==> src/rtl/seg7_scan.sv <==
// Four-digit multiplexed seven-segment driver: tick-driven digit scan with an
// anode guard interval, frame-boundary value commit and leading-zero blanking.
module seg7_scan #(
    parameter int unsigned DIGITS         = 4,
    parameter int unsigned GUARD          = 4,
    parameter bit          AN_ACTIVE_LOW  = 1'b1,
    parameter bit          SEG_ACTIVE_LOW = 1'b1,
    parameter bit          BLANK_LEADING  = 1'b1
) (
    input  logic                  inclk,
    input  logic                  rst,
    input  logic                  tick,
    input  logic [4*DIGITS-1:0]   value,
    input  logic [DIGITS-1:0]     dp_in,
    input  logic                  load,
    output logic                  ack,
    output logic [DIGITS-1:0]     an,
    output logic [6:0]            seg,
    output logic                  dp
);

    localparam int unsigned IDX_W  = (DIGITS > 1) ? $clog2(DIGITS) : 1;
    localparam int unsigned GCNT_W = 4;
    localparam int unsigned VAL_W  = 4 * DIGITS;

    localparam logic [IDX_W-1:0]  LAST_IDX = IDX_W'(DIGITS - 1);
    localparam logic [GCNT_W-1:0] GUARD_LD = GCNT_W'(GUARD);
    localparam logic [DIGITS-1:0] AN_OFF   = AN_ACTIVE_LOW ? {DIGITS{1'b1}} : {DIGITS{1'b0}};
    localparam logic [6:0]        SEG_OFF  = SEG_ACTIVE_LOW ? 7'h7F : 7'h00;
    localparam logic              DP_OFF   = SEG_ACTIVE_LOW;

    logic [IDX_W-1:0]  r_idx;
    logic [VAL_W-1:0]  r_disp;
    logic [DIGITS-1:0] r_disp_dp;
    logic [VAL_W-1:0]  r_pend_val;
    logic [DIGITS-1:0] r_pend_dp;
    logic              r_pend;
    logic [GCNT_W-1:0] r_gcnt;
    logic              r_run;
    logic              r_ack;
    logic [DIGITS-1:0] r_an;
    logic [6:0]        r_seg;
    logic              r_dp;

    logic              w_wrap;
    logic [IDX_W-1:0]  w_idx_nxt;
    logic [3:0]        w_nib;
    logic              w_dp_sel;
    logic              w_acc;
    logic [DIGITS-1:0] w_zero_from;
    logic              w_blank;
    logic [DIGITS-1:0] w_onehot;
    logic [DIGITS-1:0] w_an_on;
    logic [6:0]        w_seg_nxt;
    logic              w_dp_nxt;

    // Active-high hex to segment pattern, bit0 = a .. bit6 = g.
    function automatic logic [6:0] hex7(input logic [3:0] n);
        logic [6:0] s;
        case (n)
            4'h0:    s = 7'h3F;
            4'h1:    s = 7'h06;
            4'h2:    s = 7'h5B;
            4'h3:    s = 7'h4F;
            4'h4:    s = 7'h66;
            4'h5:    s = 7'h6D;
            4'h6:    s = 7'h7D;
            4'h7:    s = 7'h07;
            4'h8:    s = 7'h7F;
            4'h9:    s = 7'h6F;
            4'hA:    s = 7'h77;
            4'hB:    s = 7'h7C;
            4'hC:    s = 7'h39;
            4'hD:    s = 7'h5E;
            4'hE:    s = 7'h79;
            default: s = 7'h71;
        endcase
        return s;
    endfunction

    assign w_wrap    = (r_idx == LAST_IDX);
    assign w_idx_nxt = w_wrap ? '0 : r_idx + IDX_W'(1);
    assign w_onehot  = DIGITS'(1) << r_idx;
    assign w_an_on   = AN_ACTIVE_LOW ? ~w_onehot : w_onehot;

    // Select the current digit and find where the run of leading zeros starts.
    always_comb begin
        w_nib       = '0;
        w_dp_sel    = 1'b0;
        w_acc       = 1'b1;
        w_zero_from = '0;
        w_blank     = 1'b0;
        for (int i = DIGITS - 1; i >= 0; i--) begin
            w_acc          = w_acc & (r_disp[4*i +: 4] == 4'h0);
            w_zero_from[i] = w_acc;
        end
        for (int i = 0; i < DIGITS; i++) begin
            if (r_idx == IDX_W'(i)) begin
                w_nib    = r_disp[4*i +: 4];
                w_dp_sel = r_disp_dp[i];
                w_blank  = BLANK_LEADING && (i > 0) && w_zero_from[i];
            end
        end
    end

    always_comb begin
        w_seg_nxt = SEG_OFF;
        w_dp_nxt  = DP_OFF;
        if (!w_blank) begin
            w_seg_nxt = SEG_ACTIVE_LOW ? ~hex7(w_nib) : hex7(w_nib);
        end
        w_dp_nxt = SEG_ACTIVE_LOW ? ~w_dp_sel : w_dp_sel;
    end

    // Outputs stay at their off level until the first tick after reset.
    always_ff @(posedge inclk) begin
        if (rst) begin
            r_idx      <= '0;
            r_disp     <= '0;
            r_disp_dp  <= '0;
            r_pend_val <= '0;
            r_pend_dp  <= '0;
            r_pend     <= 1'b0;
            r_gcnt     <= '0;
            r_run      <= 1'b0;
            r_ack      <= 1'b0;
            r_an       <= AN_OFF;
            r_seg      <= SEG_OFF;
            r_dp       <= DP_OFF;
        end else begin
            r_ack <= load;
            if (load) begin
                r_pend_val <= value;
                r_pend_dp  <= dp_in;
            end
            // Old pending value commits even when a new one is captured this edge.
            if (tick && w_wrap && r_pend) begin
                r_disp    <= r_pend_val;
                r_disp_dp <= r_pend_dp;
            end
            if (load) begin
                r_pend <= 1'b1;
            end else if (tick && w_wrap) begin
                r_pend <= 1'b0;
            end
            if (tick) begin
                r_idx  <= w_idx_nxt;
                r_gcnt <= GUARD_LD;
                r_an   <= AN_OFF;
                r_run  <= 1'b1;
            end else if (r_gcnt != '0) begin
                r_gcnt <= r_gcnt - GCNT_W'(1);
                if (r_gcnt == GCNT_W'(1)) begin
                    r_an <= w_an_on;
                end
            end
            if (r_run) begin
                r_seg <= w_seg_nxt;
                r_dp  <= w_dp_nxt;
            end
        end
    end

    assign ack = r_ack;
    assign an  = r_an;
    assign seg = r_seg;
    assign dp  = r_dp;

endmodule

==> config.mk <==
export PLATFORM = asap7
export DESIGN_NAME = seg7_scan
export DESIGN_NICKNAME = d
export VERILOG_FILES = /design/src/rtl/seg7_scan.sv
export SDC_FILE = /design/constraint.sdc
export NUM_CORES = 1
export LEC_CHECK = 0
export BUFFER_PORTS_ARGS = -buffer_cell BUFx2_ASAP7_75t_R
export CORE_MARGIN = 1
export CORE_UTILIZATION = 43
export CORNER = BC
export CTS_BUF_LIST = BUFx4_ASAP7_75t_R
export DETAILED_ROUTE_END_ITERATION = 6
export HOLD_SLACK_MARGIN = 2.0
export PLACE_DENSITY = 0.6
export SLEW_MARGIN = 20
export SYNTH_ARGS = -nofsm -noshare
export SYNTH_HDL_FRONTEND = slang
export SYNTH_SLANG_ARGS = --single-unit
==> constraint.sdc <==
# times in ps, capacitances in fF
create_clock -name inclk -period 241 [get_ports inclk]
set_input_delay 48.2 -clock inclk [delete_from_list [all_inputs] [get_ports inclk]]
set_output_delay 48.2 -clock inclk [all_outputs]
set_load 0.5 [all_outputs]
[Word level (Yosys, flattened, before mapping)]
Memory sizes are Yosys's and may differ from the RTL's.
Cells that the tools add are included.
Word-level totals
  logic and storage cells: 55
  input port bits: 24
  bits in read-only memories: 112
  register bits after elaboration: 61
  output and inout port bits: 13
  memories kept: 1
Operators by class
  shift-type cells: 1
  mux-type cells: 18
  bitwise logic cells: 5
  reductions and logical operators: 11
  equality and inequality tests: 4
  $add $sub $neg: 2
Memory list
  (no name shown): depth 16, width 7, rd ports 1, clocked after Yosys merged registers in 0, wr ports 0, RTL line 60  | case (n)
Operators by type and width (number)
  $mux 4: 4
  $mux 7: 2
  $logic_not 4->1: 3
  $mux 1: 9
  $not 7->7: 1
  $mux 3: 2
  $eq 2x2->1 const B: 2
  $eq 4x1->1 const B: 1
  $not 4->4: 1
  $reduce_bool 2->1: 2
  $reduce_bool 4->1: 1
  $shl 1x2->4 const A: 1
  $sub 4x1->4 const B: 1
  $add 2x1->2 const B: 1
  $and 1x1->1: 2
  $eq 2x1->1 const B: 1
  $logic_and 1x1->1: 2
  $logic_not 2->1: 1
  $mux 2: 1
  $reduce_and 2->1: 1
  $reduce_or 2->1: 1
  $not 1->1: 1

[Longest topological paths before layout]
Gate-level depths: netlist of run 1.
  word-level depth: 9
  gate-level depth with buffers: 8
  mapped depth without buffers: 6

[Worst setup path before layout of run 1]
No wires, ideal clock.
  path type: reg2reg
  start: reg r_idx[1]
  end: reg r_seg[2], in the netlist seg[2]
  required time: 225.7 ps
  stages on the path, launching flop included: 9
  library setup time: 15.3 ps
  period minus slack after synthesis: 212.2 ps
  arrival: 197.0 ps
  path buffers: 2
  path slack: 28.8 ps
  path through: DFFHQNx1 > BUFx6f > NAND2x1 > OA211x2 > OR2x2 > BUFx6f > OR4x1 > OA211x2 > AOI21x1
On the way
  longest elaborated chain between the ends: 9
  elaborated cells on any way between the ends: 15
  those cells by class: eq/ne (3); mux (9); bitwise (1); reduce/logical (1); memory (1)
Ends and longest elaborated chain
  from (decl): RTL line 32  | logic [IDX_W-1:0] r_idx;
  from (signal assigned): RTL line 147  | r_idx <= w_idx_nxt;
  $logic_not 2->1: RTL line 98  | if (r_idx == IDX_W'(i)) begin
  $mux 4 (4 in a row): RTL line 98
  $mem_v2 16x7
  $mux 7: RTL line 109  | if (!w_blank) begin
  $not 7->7: RTL line 110  | w_seg_nxt = SEG_ACTIVE_LOW ? ~hex7(w_nib) : hex7(w_nib);
  $mux 7 (*): RTL line 109
  to (signal assigned): RTL line 158  | r_seg <= w_seg_nxt;
  to (decl): RTL line 42  | logic [6:0] r_seg;
Every way passes the cells marked *; elsewhere a longest branch is shown, timed or not. The select of a mux whose other input is x is not followed.
A chain may end at the register's enable or synchronous reset.

[Worst setup path after layout of run 1]
Same ends and word-level chain as after synthesis.

==> impl_metrics.yaml, run 1 <==
worst_hold_path:
  min_from: "load"
  hold_path_class: "in -> reg"
  holdPathStages: 2
die:
  start_util_pct: 43.7
  core-area_um2: 95.5
  ios: 37
  die_y_um: 11.9
  die-area_um2: 141
  rows: 36
  die_w_um: 11.9
detailed_routing:
  m2_length_um: 308
  drtPass1Iterations: 3
  wl_m3_um: 281
  num_vias: 2643
  m4RoutedLength_um: 42
  drt_iter0_drc: 130
  wire_per_inst_um: 1.51
  antenna_left: 0
  drc: 0
  viasPerCell: 6.08
  wirelength_um: 655
place:
  portBuffers: 36
  dp_cells: 419
  place_hpwl_um: 483
  gp_congestion: 0.534
critical_path:
  cp-start-kind: "flip-flop"
  worstPathRequired_ps: 278
  arrival_ps: 254
  timing.rr.start: "r_idx[1]$_SDFFE_PP0P_"
  crit_path_end_kind: "flip-flop"
  r2r_cells: 7
  cp-startpoint: "r_idx[1]$_SDFFE_PP0P_"
  cp_common_cell: "OA211x2"
  crit_type: "reg -> reg"
  slowest_delay_ps: 49
  path_cells: "BUFx6f > NAND2x1 > OA211x2 > OR2x2 > OR4x1 > OA211x2 > AOI21x1"
  ff2ff_setup_slack_ps: 25
  worstPathMaxFanout: 19
  crit_slowest_cell: "DFFHQNx1"
pwr:
  p_int_uw: 590
  leakagePower_uw: 0.0307
  netSwitchingPower_uw: 218
  pwr-share-seq_pct: 51.7
  switching_share_pct: 27.0
  irDropWorstVdd_v: 0.00380
  power_per_cell_area_nw_per_um2: 17200
  p_comb_share_pct: 16.2
  clkPwrFrac_pct: 32.1
clocking:
  tritoncts: "done"
  cts_hold_buf: 0
  clock-sinks: 61
  cts_buffers: 9
  clk_latency_ps: 46
  root_buffer: "BUFx4"
  post-cts-setup-buffer-count: 0
  ctsResizeCount: 0
  clkTransAtPathRegs_ps: 16
  clockBufferDepth: 2
  h-tree-depth: 3
cells_and_area:
  antenna_cells_inserted: 0
  area_delta_synth_final_pct: 12.4
  drive_above_1_share_pct: 40.2
  nets: 382
  post_layout_nonfiller_instances: 435
  nFillCells: 523
logic_synthesis:
  postSynthCellCount: 325
  ys_warn_count: 1
  mappedNetlistArea_um2: 41.8
  synth_area_leader_cell: "DFFHQNx1"
  synth_area_leaders: "DFFHQNx1 (43%), OA211x2 (14%), NAND2x1 (12%)"
  syn_nets: 349
  syn_area_per_cell_um2: 0.128
  synth.top_cell.area_share_pct: 42.6
  yosys_register_bits: 61
  yosysSeqAreaShare_pct: 42.6
  synth_ff_type: "DFFHQNx1"
  synth_cell_type_count: 27
  async_reset_ff_share_pct: 0
sta:
  fmax_ghz: 4.63
  relSlewSlack_pct: 71.4
  setup-violations-final: 0
  fin_crit_ps: 216
  worstMarginPinSlew_ps: 91.5
  rsz0062_at_grt: "false"
  fin_crit_sh_pct: 89.7
  finalMaxSlewViolations: 0
  fin_skew_ps: 2.63
  finalHoldViolCount: 0
  tns_ps: 0
global_routing:
  grtUsageTotal_pct: 6.22
  grt_max_degree: 25
  grt_pass1_wl_um: 1130
  grt_remaining_overflow: 0
  grt_pass1_vias: 2520
flow_run:
  drv_cap: 0
status:
  run_status: "finished, final reports clean"
path summary, 6_finish.rpt:
kind                          to
min               ack$_SDFF_PP0_
min reg2reg  seg[3]$_SDFFE_PP1P_
max          seg[2]$_SDFFE_PP1P_
max reg2reg  seg[2]$_SDFFE_PP1P_
per-layer routing:
metal | vias up | GRT usage, % | share of wire [%]
M7 | - | 0 | 0
M5 | 0 | 2.71 | 3.5
M3 | 83 | 10.8 | 43
M1 | 1162 | - | -
M6 | 0 | 0 | 0
M4 | 20 | 2.38 | 6.4
M2 | 1378 | 14.9 | 47
metrics by stage:
step | utilization, % | worst slack, ps | total power (uW) | area [um^2] | hold WS [ps]
floorplan | - | 28.8 | 543 | 41.8 | 34.3
CTS | 49.1 | 25.7 | 812 | 46.9 | 17.0
global placement | 47.6 | 25.6 | 562 | 45.5 | 35.4
finish | 49.1 | 24.9 | 809 | 46.9 | 17.8
detailed placement | 47.6 | 23.2 | 563 | 45.5 | 35.7
global route | 49.1 | 20.1 | 831 | 46.9 | 16.3
critical path, delay by kind of cell (launching register included):
family,cells,cell delay [ps]
buf+inv,1,23
simple gates,3,65
compound gates,3,67
flops,1,49
placed cells by master, fill, tap and decap left out, drive strengths merged:
cell,netlist,final
AND5,1,1
AND3,6,6
XNOR2,3,3
AND2,10,10
DFFHQN,61,61
OA21,9,9
INV,43,48
OA211,51,51
AND4,4,4
AOI22,3,3
OR4,2,2
OR2,6,6
AO221,1,1
OA33,1,1
AO21,13,13
BUF,24,57
AOI211,3,3
MAJ,1,1
OR3,13,13
NOR2,8,8
AOI21,2,2
OA221,1,1
AO211,1,1
NAND2,58,58
cell usage after synthesis (all sizes together) (3+ instances only):
cell    number
AOI211       3
AND4         4
DFFHQN      61
OA21         9
AND2        10
AOI22        3
BUF         24
AO21        13
INV         43
OR2          6
NAND2       58
XNOR2        3
OA211       51
AND3         6
NOR2         8
OR3         13
flip-flops by register name, summed over array words and instances, names as in the netlist:
name	flops
r_pend	1
seg	7
r_run	1
r_gcnt	4
an	4
r_pend_val	16
r_disp	16
r_disp_dp	4
r_pend_dp	4
dp	1
ack	1
r_idx	2
layout make-up:
class                           count  area (um^2)  share of cell area [%]
Clock buffer                       11         1.12                    2.39
Clock inverter                      5        0.335                   0.715
Inverter                           43         1.90                    4.04
Tap cell                           72         2.10                    4.47
Sequential cell                    61         17.8                    37.9
Multi-Input combinational cell    197         20.1                    42.9
Timing Repair Buffer               46         3.56                    7.58
kinds of logic after synthesis:
kind of cell	Yosys count	share of synthesized area [%]
AO/OA/AOI/OAI	85	23.8
XOR/XNOR	3	1.15
adder cells (fa/ha/maj)	1	0.314
buffers and inverters	67	9.18
flip-flops	61	42.6
AND/OR/NAND/NOR	108	22.9
power by group through the flow:
stage	registers, uW	logic (uW)	clock network (uW)
6_report	418	131	260
2_1_floorplan	429	114	0
3_3_place_gp	431	131	0
4_1_cts	418	132	262
5_1_grt	419	138	274
3_5_place_dp	431	132	0
No activity file was read; power rests on OpenSTA's default activity.
==> run 2: changes to the inputs <==
--- a/config.mk
+++ b/config.mk
@@ -13,6 +13,7 @@
 export DETAILED_ROUTE_END_ITERATION = 6
 export HOLD_SLACK_MARGIN = 2.0
 export PLACE_DENSITY = 0.6
+export RECOVER_POWER = 25
 export SLEW_MARGIN = 20
 export SYNTH_ARGS = -nofsm -noshare
 export SYNTH_HDL_FRONTEND = slang
==> run 2 against run 1 <==
Clock-buffer cell count is the same. Hold slack is the same. Via count is the same. Cell area is essentially flat. Wire length is the same. Combinational power is essentially flat. Cell count is the same. First-iteration DRC count is the same. Largest power group unchanged.
==> impl_metrics.yaml, run 2 (synthesized netlist as in run 1, its figures left out) <==
pwr:
  irDropWorstVdd_v: 0.00380
  p_int_uw: 590
  switching_share_pct: 27.0
  pwr-share-seq_pct: 51.7
  power_per_cell_area_nw_per_um2: 17200
  clkPwrFrac_pct: 32.1
  p_comb_share_pct: 16.2
  netSwitchingPower_uw: 218
  power.total_uw: 808
  leakagePower_uw: 0.0307
place:
  gp_congestion: 0.534
  place_hpwl_um: 483
  dpl-instance-area_um2: 45.5
  place_ws_ps: 23.2
  portBuffers: 36
detailed_routing:
  drc: 0
  drt_iter0_drc: 130
  wire_per_inst_um: 1.51
  viasPerCell: 6.08
  num_vias: 2643
  antenna_left: 0
  wirelength_um: 655
  drtPass1Iterations: 3
sta:
  fin_skew_ps: 2.63
  fin_ws_ps: 24.9
  rsz0062_at_grt: "false"
  finalMaxSlewViolations: 0
  fmax_ghz: 4.63
  relSlewSlack_pct: 71.6
  tns_ps: 0
  worstMarginPinSlew_ps: 90.8
  fin_crit_ps: 216
  fin_crit_sh_pct: 89.7
  finalHoldViolCount: 0
  setup-violations-final: 0
die:
  die-area_um2: 141
  start_util_pct: 43.7
  ios: 37
  rows: 36
  die_w_um: 11.9
  die_y_um: 11.9
  core-area_um2: 95.5
critical_path:
  path_cells: "BUFx6f > NAND2x1 > OA211x2 > OR2x2 > OR4x1 > OA211x2 > AOI21x1"
  cp.depth: 7
  cp-start-kind: "flip-flop"
  worstPathMaxFanout: 19
  r2r_end: "seg[2]$_SDFFE_PP1P_"
  crit_buf_inv: 1
  crit_path_end_kind: "flip-flop"
  worstPathRequired_ps: 278
  r2r_cells: 7
  path_delay_family: "compound AO/OA/AOI/OAI gates"
  arrival_ps: 254
  crit_type: "reg -> reg"
  slowest_delay_ps: 49
  cp-startpoint: "r_idx[1]$_SDFFE_PP0P_"
  crit_slowest_cell: "DFFHQNx1"
  timing.rr.start: "r_idx[1]$_SDFFE_PP0P_"
  cp_common_cell: "OA211x2"
  cp-endpoint: "seg[2]$_SDFFE_PP1P_"
  ff2ff_setup_slack_ps: 25
global_routing:
  grtUsageTotal_pct: 6.22
  grt_pass1_vias: 2520
  grt_max_degree: 25
  grt_pass1_wl_um: 1130
  grt_remaining_overflow: 0
clocking:
  ctsResizeCount: 0
  tritoncts: "done"
  h-tree-depth: 3
  clock-sinks: 61
  clockBufferDepth: 2
  cts_hold_buf: 0
  clk_latency_ps: 46
  post-cts-setup-buffer-count: 0
  root_buffer: "BUFx4"
  clkTransAtPathRegs_ps: 16
  cts_buffers: 9
cells_and_area:
  final_cell_mix: "DFFHQNx1 (61), NAND2x1 (58), OA211x2 (51)"
  post-route-util_pct: 49.1
  final_area_um2: 46.9
  nFillCells: 524
  layout_commonest_cell: "DFFHQNx1"
  drive_above_1_share_pct: 40.2
  area_delta_synth_final_pct: 12.4
  nets: 382
  antenna_cells_inserted: 0
flow_run:
  drv_cap: 0
worst_hold_path:
  hold_path_class: "in -> reg"
status:
  run_status: "finished, final reports clean"
==> run 2: changes by cell type in the layout (fill, tap and decap cells not counted) <==
cell / change
BUFx2: +1
BUFx3: -1
==> run 2: per-layer routing <==
metal | vias to the layer above | routed length, um | global-route usage [%]
M1 | 1162 | - | -
M2 | 1378 | 308 | 14.9
M3 | 83 | 281 | 10.8
M4 | 20 | 42 | 2.38
M5 | 0 | 23 | 2.71
M6 | 0 | 0 | 0
M7 | - | 0 | 0
==> run 2: worst reg2reg max path: stages, from the launching register on <==
cell and delay [ps]:
DFFHQNx1 49, BUFx6f 24, NAND2x1 9, OA211x2 30
OR2x2 30, OR4x1 29, OA211x2 28, AOI21x1 9
==> run 2: power groups by stage <==
stage	Clock [uW]	Sequential [uW]	Combinational (uW)
floorplan	0	429	114
global placement	0	431	131
detailed placement	0	431	132
CTS	262	418	132
global route	274	419	138
finish	260	418	131
==> run 2: through the flow <==
stage / std cells / hold slack [ps]
3_5_place_dp: 419 / 35.7
6_report: 435 / 17.8
5_1_grt: 435 / 16.3
2_1_floorplan: 325 / 34.3
3_3_place_gp: 419 / 35.4
4_1_cts: 435 / 17.0
==> run 2: final cells by class <==
| class | instances | area [um^2] | share of cell area, % |
|---|---|---|---|
| Inverter | 43 | 1.90 | 4.04 |
| Clock inverter | 5 | 0.335 | 0.715 |
| Clock buffer | 11 | 1.12 | 2.39 |
| Tap cell | 72 | 2.10 | 4.47 |
| Multi-Input combinational cell | 197 | 20.1 | 42.9 |
| Timing Repair Buffer | 46 | 3.54 | 7.55 |
| Sequential cell | 61 | 17.8 | 37.9 |
==> run 2: worst min-delay path by stage <==
stage / start / depth (start not counted) / slack (ps) / to
2_1_floorplan: seg[3]$_SDFFE_PP1P_ / 1 / 34 / seg[3]$_SDFFE_PP1P_
3_3_place_gp: seg[3]$_SDFFE_PP1P_ / 1 / 35 / seg[3]$_SDFFE_PP1P_
3_5_place_dp: seg[3]$_SDFFE_PP1P_ / 1 / 36 / seg[3]$_SDFFE_PP1P_
4_1_cts: load / 2 / 17 / ack$_SDFF_PP0_
5_1_grt: load / 2 / 16 / ack$_SDFF_PP0_
6_report: load / 2 / 18 / ack$_SDFF_PP0_
==> run 3: changes to the inputs <==
--- a/config.mk
+++ b/config.mk
@@ -14,6 +14,7 @@
 export HOLD_SLACK_MARGIN = 2.0
 export PLACE_DENSITY = 0.6
 export RECOVER_POWER = 25
+export REMOVE_ABC_BUFFERS = 1
 export SLEW_MARGIN = 20
 export SYNTH_ARGS = -nofsm -noshare
 export SYNTH_HDL_FRONTEND = slang
==> run 3 against run 2 <==
Combinational power hardly changed. Flip-flop and latch count stayed put. Clock skew increased by 0.49 ps. Die area unchanged. Clock power shrank 2%. Power decreased by 0.60%. Fmax is 2.2% higher. Core utilization decreased by 0.31 points. Critical path type unchanged. Highest routed layer unchanged.
==> impl_metrics.yaml, run 3 (synthesized netlist as in run 1, its figures left out) <==
detailed_routing:
  m4RoutedLength_um: 45
  drt_iter0_drc: 118
  num_vias: 2701
  wirelength_um: 651
  drc: 0
  viasPerCell: 6.25
  wl_m3_um: 286
  wire_per_inst_um: 1.51
  antenna_left: 0
  m2_length_um: 295
  drtPass1Iterations: 3
sta:
  fin_skew_ps: 3.12
  finalHoldViolCount: 0
  finalMaxSlewViolations: 0
  fin_crit_sh_pct: 87.7
  worstMarginPinSlew_ps: 97.6
  relSlewSlack_pct: 69.5
  setup-violations-final: 0
  fmax_ghz: 4.73
  rsz0062_at_grt: "false"
  fin_crit_ps: 211
critical_path:
  cp-start-kind: "flip-flop"
  worstPathMaxFanout: 5
  arrival_ps: 249
  worstPathRequired_ps: 278
  crit_type: "reg -> reg"
  crit_path_end_kind: "flip-flop"
clocking:
  h-tree-depth: 3
  ctsResizeCount: 0
  root_buffer: "BUFx4"
  cts_buffers: 9
  cts_hold_buf: 0
  clockBufferDepth: 2
  post-cts-setup-buffer-count: 0
  clk_latency_ps: 46
  clock-sinks: 61
  clkTransAtPathRegs_ps: 17
  tritoncts: "done"
die:
  die_w_um: 11.9
  core-area_um2: 95.5
  rows: 36
  ios: 37
  start_util_pct: 43.7
  die_y_um: 11.9
  die-area_um2: 141
pwr:
  leakagePower_uw: 0.0304
  power_per_cell_area_nw_per_um2: 17200
  power.total_uw: 804
  irDropWorstVdd_v: 0.00386
global_routing:
  grt_remaining_overflow: 0
  grt_pass1_wl_um: 1140
  grt_max_degree: 44
  grt_util_m2_pct: 14.5
  grtUsageTotal_pct: 6.23
  busiest_layer: "M2"
  grt_util_m3_pct: 11.2
  use_m4_pct: 2.73
  grt_pass1_vias: 2613
place:
  portBuffers: 36
  place_hpwl_um: 469
  dpl-instance-area_um2: 45.3
  dp_cells: 416
  gp_congestion: 0.530
cells_and_area:
  final_cell_mix: "DFFHQNx1 (61), NAND2x1 (58), OA211x2 (51)"
  nets: 379
  nFillCells: 536
  antenna_cells_inserted: 0
  area_delta_synth_final_pct: 11.7
  post-route-util_pct: 48.8
  layout_commonest_cell: "DFFHQNx1"
  post_layout_nonfiller_instances: 432
  drive_above_1_share_pct: 39.7
  final_area_um2: 46.6
flow_run:
  drv_cap: 0
worst_hold_path:
  hold_path_class: "in -> reg"
status:
  run_status: "finished, final reports clean"
-- run 3: cell types whose count changed in the layout (fill, tap and decap cells not counted), sizes merged --
cell	before	now
BUF	57	52
INV	48	50
-- run 3: worst paths after layout --
check                              start             endpoint  slack [ps]  cells after the start
hold reg to reg      seg[4]$_SDFFE_PP1P_  seg[4]$_SDFFE_PP1P_          36                      1
setup / recovery  r_disp[8]$_SDFFE_PP0P_  seg[2]$_SDFFE_PP1P_          30                      6
setup reg to reg  r_disp[8]$_SDFFE_PP0P_  seg[2]$_SDFFE_PP1P_          30                      6
hold / removal                      load       ack$_SDFF_PP0_          16                      2
-- run 3: cell type report --
class                   count  area, um^2  share of cell area, %
clock buffers               9       0.919                   1.97
clock inverters             7       0.525                   1.13
inverters                  43        1.90                   4.07
multi-input cells         197        20.1                   43.2
flip-flops and latches     61        17.8                   38.1
well taps                  72        2.10                   4.50
repair buffers             43        3.27                   7.00
-- run 3: layer usage --
layer	share of wire [%]	vias up
M3	44	83
M4	6.9	24
M6	0	0
M2	45	1438
M5	3.5	0
M1	-	1156
M7	0	-
-- run 3: critical path, cell delays in order (launching register included) --
cell	delay (ps)
DFFHQNx1	49
AND4x1	28
AND5x1	30
AO21x1	16
AOI211x1	29
OA211x2	40
AOI21x1	9
-- run 3: power breakdown --
group          switching (uW)  internal, uW
Clock                     153           103
Sequential               14.0           403
Combinational            61.7          68.8
Total                     228           575
-- run 3: per-stage QoR --
step	setup slack [ps]	setup TNS (ps)	hold slack, ps
after floorplan	-2.22	-2.22	34.3
after global placement	28.9	0	35.6
after detailed placement	28.3	0	35.4
after CTS	30.3	0	15.4
after global routing	24.2	0	13.6
final	29.5	0	16.1
